### src/rtl/button_event_arbiter.sv
// Synchronizes, debounces and edge-detects NUM_BTN push-buttons, then serializes
// captured presses round-robin onto one valid/ready event channel.
module button_event_arbiter #(
    parameter int NUM_BTN         = 4,
    parameter int DEBOUNCE_CYCLES = 10000,
    parameter int ID_W            = $clog2(NUM_BTN)
) (
    input  logic               clk,
    input  logic               rst,
    input  logic [NUM_BTN-1:0] btn,
    output logic               evt_valid,
    output logic [ID_W-1:0]    evt_id,
    input  logic               evt_ready,
    output logic [NUM_BTN-1:0] pending,
    output logic [NUM_BTN-1:0] overrun,
    input  logic               ovr_clr
);

    localparam int CNT_W = $clog2(DEBOUNCE_CYCLES);
    localparam logic [CNT_W-1:0] CNT_LAST = CNT_W'(DEBOUNCE_CYCLES - 1);

    logic [NUM_BTN-1:0] sync_p0;
    logic [NUM_BTN-1:0] sync_p1;
    logic [NUM_BTN-1:0] db;
    logic [CNT_W-1:0]   cnt [NUM_BTN];
    logic [NUM_BTN-1:0] flip;
    logic [NUM_BTN-1:0] rise;

    logic               free;
    logic               found;
    logic [ID_W-1:0]    sel;
    logic [ID_W-1:0]    ptr;
    logic [NUM_BTN-1:0] grant;
    int                 idx;

    always_comb begin
        flip = '0;
        for (int i = 0; i < NUM_BTN; i++) begin
            flip[i] = (sync_p1[i] != db[i]) && (cnt[i] == CNT_LAST);
        end
        rise = flip & ~db;
    end

    // Synchronizer and debounce stage
    always_ff @(posedge clk) begin
        if (rst) begin
            sync_p0 <= '0;
            sync_p1 <= '0;
            db      <= '0;
            for (int i = 0; i < NUM_BTN; i++) begin
                cnt[i] <= '0;
            end
        end else begin
            sync_p0 <= btn;
            sync_p1 <= sync_p0;
            db      <= db ^ flip;
            for (int i = 0; i < NUM_BTN; i++) begin
                if ((sync_p1[i] == db[i]) || flip[i]) begin
                    cnt[i] <= '0;
                end else begin
                    cnt[i] <= cnt[i] + 1'b1;
                end
            end
        end
    end

    // Round-robin search starting at ptr, wrapping past the top index
    always_comb begin
        free  = !evt_valid || evt_ready;
        found = 1'b0;
        sel   = '0;
        grant = '0;
        idx   = 0;
        for (int k = 0; k < NUM_BTN; k++) begin
            idx = int'(ptr) + k;
            if (idx >= NUM_BTN) begin
                idx = idx - NUM_BTN;
            end
            if (!found && pending[ID_W'(idx)]) begin
                found = 1'b1;
                sel   = ID_W'(idx);
            end
        end
        if (free && found) begin
            grant[sel] = 1'b1;
        end
    end

    // Pending/overrun capture and output register stage
    always_ff @(posedge clk) begin
        if (rst) begin
            evt_valid <= 1'b0;
            evt_id    <= '0;
            ptr       <= '0;
            pending   <= '0;
            overrun   <= '0;
        end else begin
            if (free) begin
                if (found) begin
                    evt_valid <= 1'b1;
                    evt_id    <= sel;
                    if (int'(sel) == NUM_BTN - 1) begin
                        ptr <= '0;
                    end else begin
                        ptr <= sel + 1'b1;
                    end
                end else begin
                    evt_valid <= 1'b0;
                end
            end
            // A press landing on a bit being granted this cycle is kept, not an overrun
            pending <= (pending & ~grant) | rise;
            overrun <= (ovr_clr ? '0 : overrun) | (rise & pending & ~grant);
        end
    end

endmodule
### config.mk
export PLATFORM = asap7
export DESIGN_NAME = button_event_arbiter
export DESIGN_NICKNAME = d
export VERILOG_FILES = /design/src/rtl/button_event_arbiter.sv
export SDC_FILE = /design/constraint.sdc
export NUM_CORES = 1
export LEC_CHECK = 0
export ABC_CLOCK_PERIOD_IN_PS = 303
export BUFFER_PORTS_ARGS = -buffer_cell BUFx2_ASAP7_75t_R
export CAP_MARGIN = 20
export CORE_MARGIN = 1
export CORE_UTILIZATION = 62
export CORNER = TC
export CTS_BUF_LIST = BUFx8_ASAP7_75t_R
export DETAILED_ROUTE_END_ITERATION = 16
export PLACE_DENSITY = 0.81
export SETUP_SLACK_MARGIN = 50.0
export SLEW_MARGIN = 20
export SYNTH_ARGS = -nofsm -noshare
export SYNTH_HDL_FRONTEND = slang
export SYNTH_SLANG_ARGS = --single-unit
### constraint.sdc
# times in ps, capacitances in fF
create_clock -name clk -period 303 [get_ports clk]
set_input_delay 60.6 -clock clk [delete_from_list [all_inputs] [get_ports clk]]
set_output_delay 60.6 -clock clk [all_outputs]
set_load 2 [all_outputs]
==> summary.txt, run 1 <==
Crit end category = flop
DRC = 0
Later-pin clock latency in the skew report = 54 ps
Syn Area/Cell = 0.140 um^2
Synthesized instance count = 367
Worst R2R End = cnt[2][13]$_SDFF_PN0_
GRT Residual Overflow = 0
Via/cell ratio = 6.52
Worst-Margin Slew = 80.9 ps
I/O pins = 19
PD cells = 9630 nW/um^2
First-pass GRT wire length = 1.25 mm
Setup-failing EPs final = 0
Pre-CTS setup slack = 28.7 ps
Vias = 3183
Fin nets = 425
Area leader, netlist = DFFHQNx1
Max Cap Viol = 0
Pins over their slew limit = 0
Arrival @ worst endpoint = 292 ps
XOR/XNOR Fraction of Synth Area = 6.36%
RSZ-0062 raised after global routing = true
Max clock buf depth = 2
Required @ worst endpoint = 345 ps
Initial DRC Count = 68
Final hold vios = 0
Die Wd = 11.1 um
DR pass1 iterations = 3
Largest net degree at the start of global routing = 17
Worst min path class = primary input to flop
Compound-gate portion of the synthesized area = 8.52%
Min Clock Period, post-route = 250 ps
Worst Setup EP = cnt[2][13]$_SDFF_PN0_
Worst Reg-to-Reg Cells = 5
Final TNS setup = 0 ps
CP max FO = 6
Placer Congestion = 0.520
N_diodes = 0
CTS buffer count = 9
Post-Syn Area = 51.4 um^2
FMAX = 4000 MHz
Worst R2R Start = cnt[2][2]$_SDFF_PN0_
Post-synth net total = 375
Crit start category = flop
Fin crit share = 82.5%
GRT Util Overall = 7.62%
IO buf count = 18
HPWL after DPL = 505 um
Adder-Cell Fraction of Synth Area = 0%
H-tree depth = 3
Die Y = 11.1 um
Row count = 33
Number of nets still failing antenna checks after routing = 0
Initial core utilization = 63.5%
FF-to-FF setup slack = 53 ps
Largest cells by area after synthesis = DFFHQNx1, AND3x1, NAND2x1, XOR2x2, OR3x1
Count of warnings emitted by yosys = 1
VDD IR max = 3400 uV
Combinational family with the most area after synthesis = simple AND/OR/NAND/NOR gates
Routed wire length = 739 um
Final worst slack = 53.2 ps
Area delta synth->final = 14.2%
Share of layout cells above drive strength 1 = 32.2%
Core area = 80.8 um^2
Synth cell types = 29
Worst clock skew = 3.32 ps
Vias in the first global route = 2992
Setup Crit Path Kind = flop to flop
Max transition margin = 74.7%
CTS tree = done
CTS root buf = BUFx8
Simple-gate share of the synthesized area = 34.7%
Synthesized flop and latch total = 81
Register area share after synthesis = 46.0%
Clk slew on worst S/H paths = 17 ps
Critical Path Source = cnt[2][2]$_SDFF_PN0_
Routed len/inst = 1.51 um
Clk sinks = 81
Yosys top cell area share = 46.0%
Static leakage power = 58.9 nW
Die ar. = 123 um^2
Status = complete, no violations
==> where the power goes <==
part | internal [mW] | leakage, nW | switching, mW | total (mW)
clock network | 0.119 | 2.80 | 0.113 | 0.232
logic | 0.00589 | 38.2 | 0.00727 | 0.0132
registers | 0.319 | 17.9 | 0.00126 | 0.320
total | 0.443 | 58.9 | 0.121 | 0.565
==> through the flow <==
step / util (%) / hold WS (ps) / power, mW / area, um^2 / cells
floorplan: - / 48.9 / 0.340 / 51.4 / 367
global placement: 66.7 / 48.9 / 0.343 / 53.9 / 445
detailed placement: 66.7 / 49.1 / 0.343 / 53.9 / 445
CTS: 71.0 / 25.1 / 0.567 / 57.4 / 475
global route: 72.6 / 23.5 / 0.576 / 58.7 / 488
finish: 72.6 / 25.9 / 0.565 / 58.7 / 488
==> layout by cell type, fill, tap and decap left out, drive strengths merged <==
master	synthesis	final
AOI22	1	1
DFFHQN	81	81
NAND2	32	32
BUF	11	60
XNOR2	4	4
AOI21	2	2
AND5	1	1
INV	27	33
OR4	12	12
OR3	29	29
AND2	17	17
AND3	57	57
AOI221	1	1
OA21	1	1
NOR2	15	15
OAI21	17	17
OR2	15	15
XOR2	16	16
OA211	8	8
AO21	7	7
NAND3	3	3
AND4	9	9
AO22	1	1
==> logic make-up after synthesis <==
family / Yosys count
simple gates: 190
flops: 81
compound gates: 38
buf+inv: 38
xor+xnor: 20
==> sequential cells by signal, indices dropped and copies added (netlist names) <==
signal and flops:
pending 4, evt_id 2, db 4, sync_p0 4, sync_p1 4, ptr 2, overrun 4, cnt 56
evt_valid 1
==> worst max-delay path, stage by stage (launching register included) <==
cell and delay [ps]:
DFFHQNx1 62, OR4x2 59, OR3x2 44, OR3x1 37, XNOR2x1 16, AND2x4 20
==> worst min path at each step <==
| stage | startpoint | to | slack (ps) | cells after the start |
|---|---|---|---|---|
| final | btn[0] | sync_p0[0]$_SDFF_PP0_ | 26 | 2 |
| after global routing | btn[0] | sync_p0[0]$_SDFF_PP0_ | 23 | 2 |
| after CTS | btn[3] | sync_p0[3]$_SDFF_PP0_ | 25 | 2 |
| after detailed placement | sync_p0[0]$_SDFF_PP0_ | sync_p1[0]$_SDFF_PP0_ | 49 | 1 |
| after global placement | sync_p0[0]$_SDFF_PP0_ | sync_p1[0]$_SDFF_PP0_ | 49 | 1 |
| after floorplan | sync_p0[0]$_SDFF_PP0_ | sync_p1[0]$_SDFF_PP0_ | 49 | 1 |
==> timing repair <==
action	in CTS	in global routing
setup buffers	14	13
gates resized for setup	4	2
pin swaps	4	11
endpoints found under the setup margin	36	14
hold buffers	0	0
==> cell usage after synthesis <==
| cell type | count |
|---|---|
| NOR2x2 | 1 |
| AND2x4 | 4 |
| OR2x2 | 11 |
| BUFx2 | 7 |
| AND3x1 | 57 |
| AO21x1 | 5 |
| BUFx6f | 4 |
| OA21x2 | 1 |
| AO22x1 | 1 |
| AOI22x1 | 1 |
| XOR2x2 | 16 |
| OR2x4 | 4 |
| NAND3x1 | 3 |
| AND5x2 | 1 |
| DFFHQNx1 | 81 |
| INVx1 | 27 |
| OA211x2 | 8 |
| AND4x1 | 9 |
| OR3x2 | 4 |
| OAI21x1 | 17 |
| XNOR2x1 | 4 |
| AOI221x1 | 1 |
| NOR2x1 | 14 |
| OR3x1 | 25 |
| OR4x1 | 12 |
| NAND2x1 | 32 |
| AND2x2 | 13 |
| AOI21x1 | 2 |
| AO21x2 | 2 |
==> area by class of cell <==
class / instances / area [um^2]
Fill cell: 374 / 22.2
Clock inverter: 6 / 0.408
Sequential cell: 81 / 23.6
Multi-Input combinational cell: 248 / 25.5
Timing Repair Buffer: 50 / 4.23
Clock buffer: 10 / 1.75
Inverter: 27 / 1.18
Tap cell: 66 / 1.92
==> layer usage <==
layer  vias up  track usage (%)  routed length (um)
M3          98             15.0                 359
M2        1721             17.1                 320
M1        1346                -                   -
M7           -                0                   0
M4          18             2.53                  41
M5           0             2.59                  17
M6           0                0                   0
(Power assumes the default switching activity.)
==> run 2: changes to the inputs <==
ABC_CLOCK_PERIOD_IN_PS = 260   (was 303)
clock period = 260 ps   (was 303 ps; I/O delays follow)
==> summary.txt, run 2 (synthesis gave the netlist of run 1 again) <==
DRT M2 WL = 340 um (+6.3%)
First-pass GRT wire length = 1.42 mm (+14%)
Hold Path Depth = 2 (unchanged)
Largest net degree at the start of global routing = 17 (unchanged)
Row count = 33 (unchanged)
Max transition margin = 71.6% (-3.1 points)
CTS buffer count = 9 (unchanged)
Fin crit share = 92.0% (+9.5 points)
Top delay family on crit path = simple AND/OR/NAND/NOR gates
Final TNS setup = 0 ps (unchanged)
PD cells = 9880 nW/um^2 (+2.7%)
Most frequent cells in the layout = DFFHQNx1, BUFx3, AND3x1, NAND2x1, INVx1
Worst path buffer plus inverter count = 0 (unchanged)
Static leakage power = 73.0 nW (+24%)
H-tree depth = 3 (unchanged)
Sequence of cells on the critical path = OR4x2 -> NOR2x1 -> AND5x2 -> AND4x1 -> AO21x2
Crit end category = flop
Final hold vios = 0 (unchanged)
Most common library cell in the layout ignoring fill and taps = DFFHQNx1
Final worst slack = 20.8 ps (-32.3 ps)
GRT Util Overall = 8.80% (+1.2 points)
Max clock buf depth = 2 (unchanged)
Vias = 3555 (+12%)
Max Cap Viol = 0 (unchanged)
DR WL M4 = 58 um (+41%)
Die ar. = 123 um^2 (unchanged)
RSZ-0062 raised after global routing = true
Number of nets still failing antenna checks after routing = 0 (unchanged)
Initial core utilization = 63.5% (unchanged)
Final core occ = 80.1% (+7.5 points)
Worst-Margin Slew = 90.8 ps (+9.90 ps)
Later-pin clock latency in the skew report = 53 ps (about the same)
Hold worst-path end = sync_p0[3]$_SDFF_PP0_
Share of layout cells above drive strength 1 = 40.6% (+8.4 points)
Routed wire length = 886 um (+20%)
Worst Reg-to-Reg Cells = 5 (unchanged)
Cell area after layout = 64.7 um^2 (+10%)
Fin nets = 479 (+13%)
GRT Residual Overflow = 0 (unchanged)
VDD IR max = 4430 uV (+30%)
Vias in the first global route = 3265 (+9.1%)
Critical Path Max Stage Delay = 55 ps (-6 ps)
Worst R2R End = overrun[0]$_SDFF_PP0_
CTS root buf = BUFx8
CTS tree = done
Via/cell ratio = 6.60 (+1.1%)
DRC = 0 (unchanged)
M3 WL = 470 um (+31%)
Core area = 80.8 um^2 (unchanged)
N_diodes = 0 (unchanged)
Min Clock Period, post-route = 239 ps (-10.7 ps)
CP max stage cell = OR4x2
Max FFs per register = 56 (unchanged)
Clk sinks = 81 (unchanged)
Crit start category = flop
Reg with most FFs = cnt
Required @ worst endpoint = 300 ps (-45 ps)
Worst clock skew = 3.38 ps (+0.0623 ps)
Worst R2R Start = cnt[0][2]$_SDFF_PN0_
DR pass1 iterations = 4 (+1)
Pins over their slew limit = 0 (unchanged)
Status = complete, no violations
Placed cell count = 474 (+6.5%)
Initial DRC Count = 123 (+81%)
Worst min path class = primary input to flop
Clk slew on worst S/H paths = 16 ps (about the same)
Die Wd = 11.1 um (unchanged)
Arrival @ worst endpoint = 280 ps (-12 ps)
Die Y = 11.1 um (unchanged)
Post-CTS Hold Buffers = 0 (unchanged)
I/O pins = 19 (unchanged)
Area delta synth->final = 26.0%
Pre-CTS setup slack = 2.29 ps (-26.5 ps)
Setup-failing EPs final = 0 (unchanged)
Setup Crit Path Kind = flop to flop
CP max FO = 6 (unchanged)
IO buf count = 18 (unchanged)
Placer Congestion = 0.530 (+1.9%)
Routed len/inst = 1.64 um (+8.5%)
FF-to-FF setup slack = 21 ps (-32 ps)
Worst hold start = btn[3]
FMAX = 4180 MHz (+4.5%)
Non-filler cells, final = 539 (+10%)
HPWL after DPL = 557 um (+10%)
Placed Area = 56.7 um^2 (+5.2%)
[run 2: what timing repair did]
| action | 4_1_cts | 5_1_grt |
|---|---|---|
| pin swaps | 41 | 46 |
| cloned | 1 | 0 |
| endpoints found under the setup margin | 56 | 59 |
| setup buffers | 34 | 17 |
| resized for setup | 14 | 15 |
[run 2: worst max-delay path by stage]
stage | slack (ps) | cells past startpoint | endpoint | startpoint
floorplan | 5 | 6 | cnt[0][13]$_SDFF_PN0_ | cnt[0][0]$_SDFF_PN0_
global placement | 7 | 5 | cnt[3][13]$_SDFF_PN0_ | cnt[3][3]$_SDFF_PN0_
detailed placement | 2 | 5 | cnt[3][13]$_SDFF_PN0_ | cnt[3][3]$_SDFF_PN0_
CTS | 20 | 5 | cnt[3][13]$_SDFF_PN0_ | cnt[3][0]$_SDFF_PN0_
global route | 15 | 6 | cnt[0][7]$_SDFF_PN0_ | cnt[0][2]$_SDFF_PN0_
finish | 21 | 5 | overrun[0]$_SDFF_PP0_ | cnt[0][2]$_SDFF_PN0_
[run 2: area by class of cell]
class,count,area [um^2]
clock buffer,10,1.75
clock inverter,3,0.146
fill,345,16.1
inverter,27,1.21
multi-input combinational,249,26.6
sequential,81,23.6
tap,66,1.92
timing repair buffer,103,9.51
[run 2: report_power, final]
part	switching, mW	internal, mW	total [mW]
Clock	0.117	0.133	0.250
Combinational	0.00895	0.00762	0.0166
Sequential	0.00150	0.372	0.374
[run 2: worst reg2reg max path, stage delays in order (launching register included)]
cell and delay, ps:
DFFHQNx1 54, OR4x2 55, NOR2x1 17, AND5x2 45, AND4x1 35, AO21x2 20
[run 2: routing by layer]
metal | global-route usage (%) | part of all wire [%]
M2 | 19.5 | 38
M6 | 0 | 0
M7 | 0 | 0
M5 | 2.90 | 1.9
M4 | 2.00 | 6.5
M3 | 18.3 | 53
[run 2: per-stage QoR]
stage | hold slack (ps) | power (mW)
global route | 16.5 | 0.654
global placement | 48.9 | 0.401
CTS | 17.2 | 0.641
detailed placement | 49.2 | 0.401
finish | 18.3 | 0.640
floorplan | 48.9 | 0.396
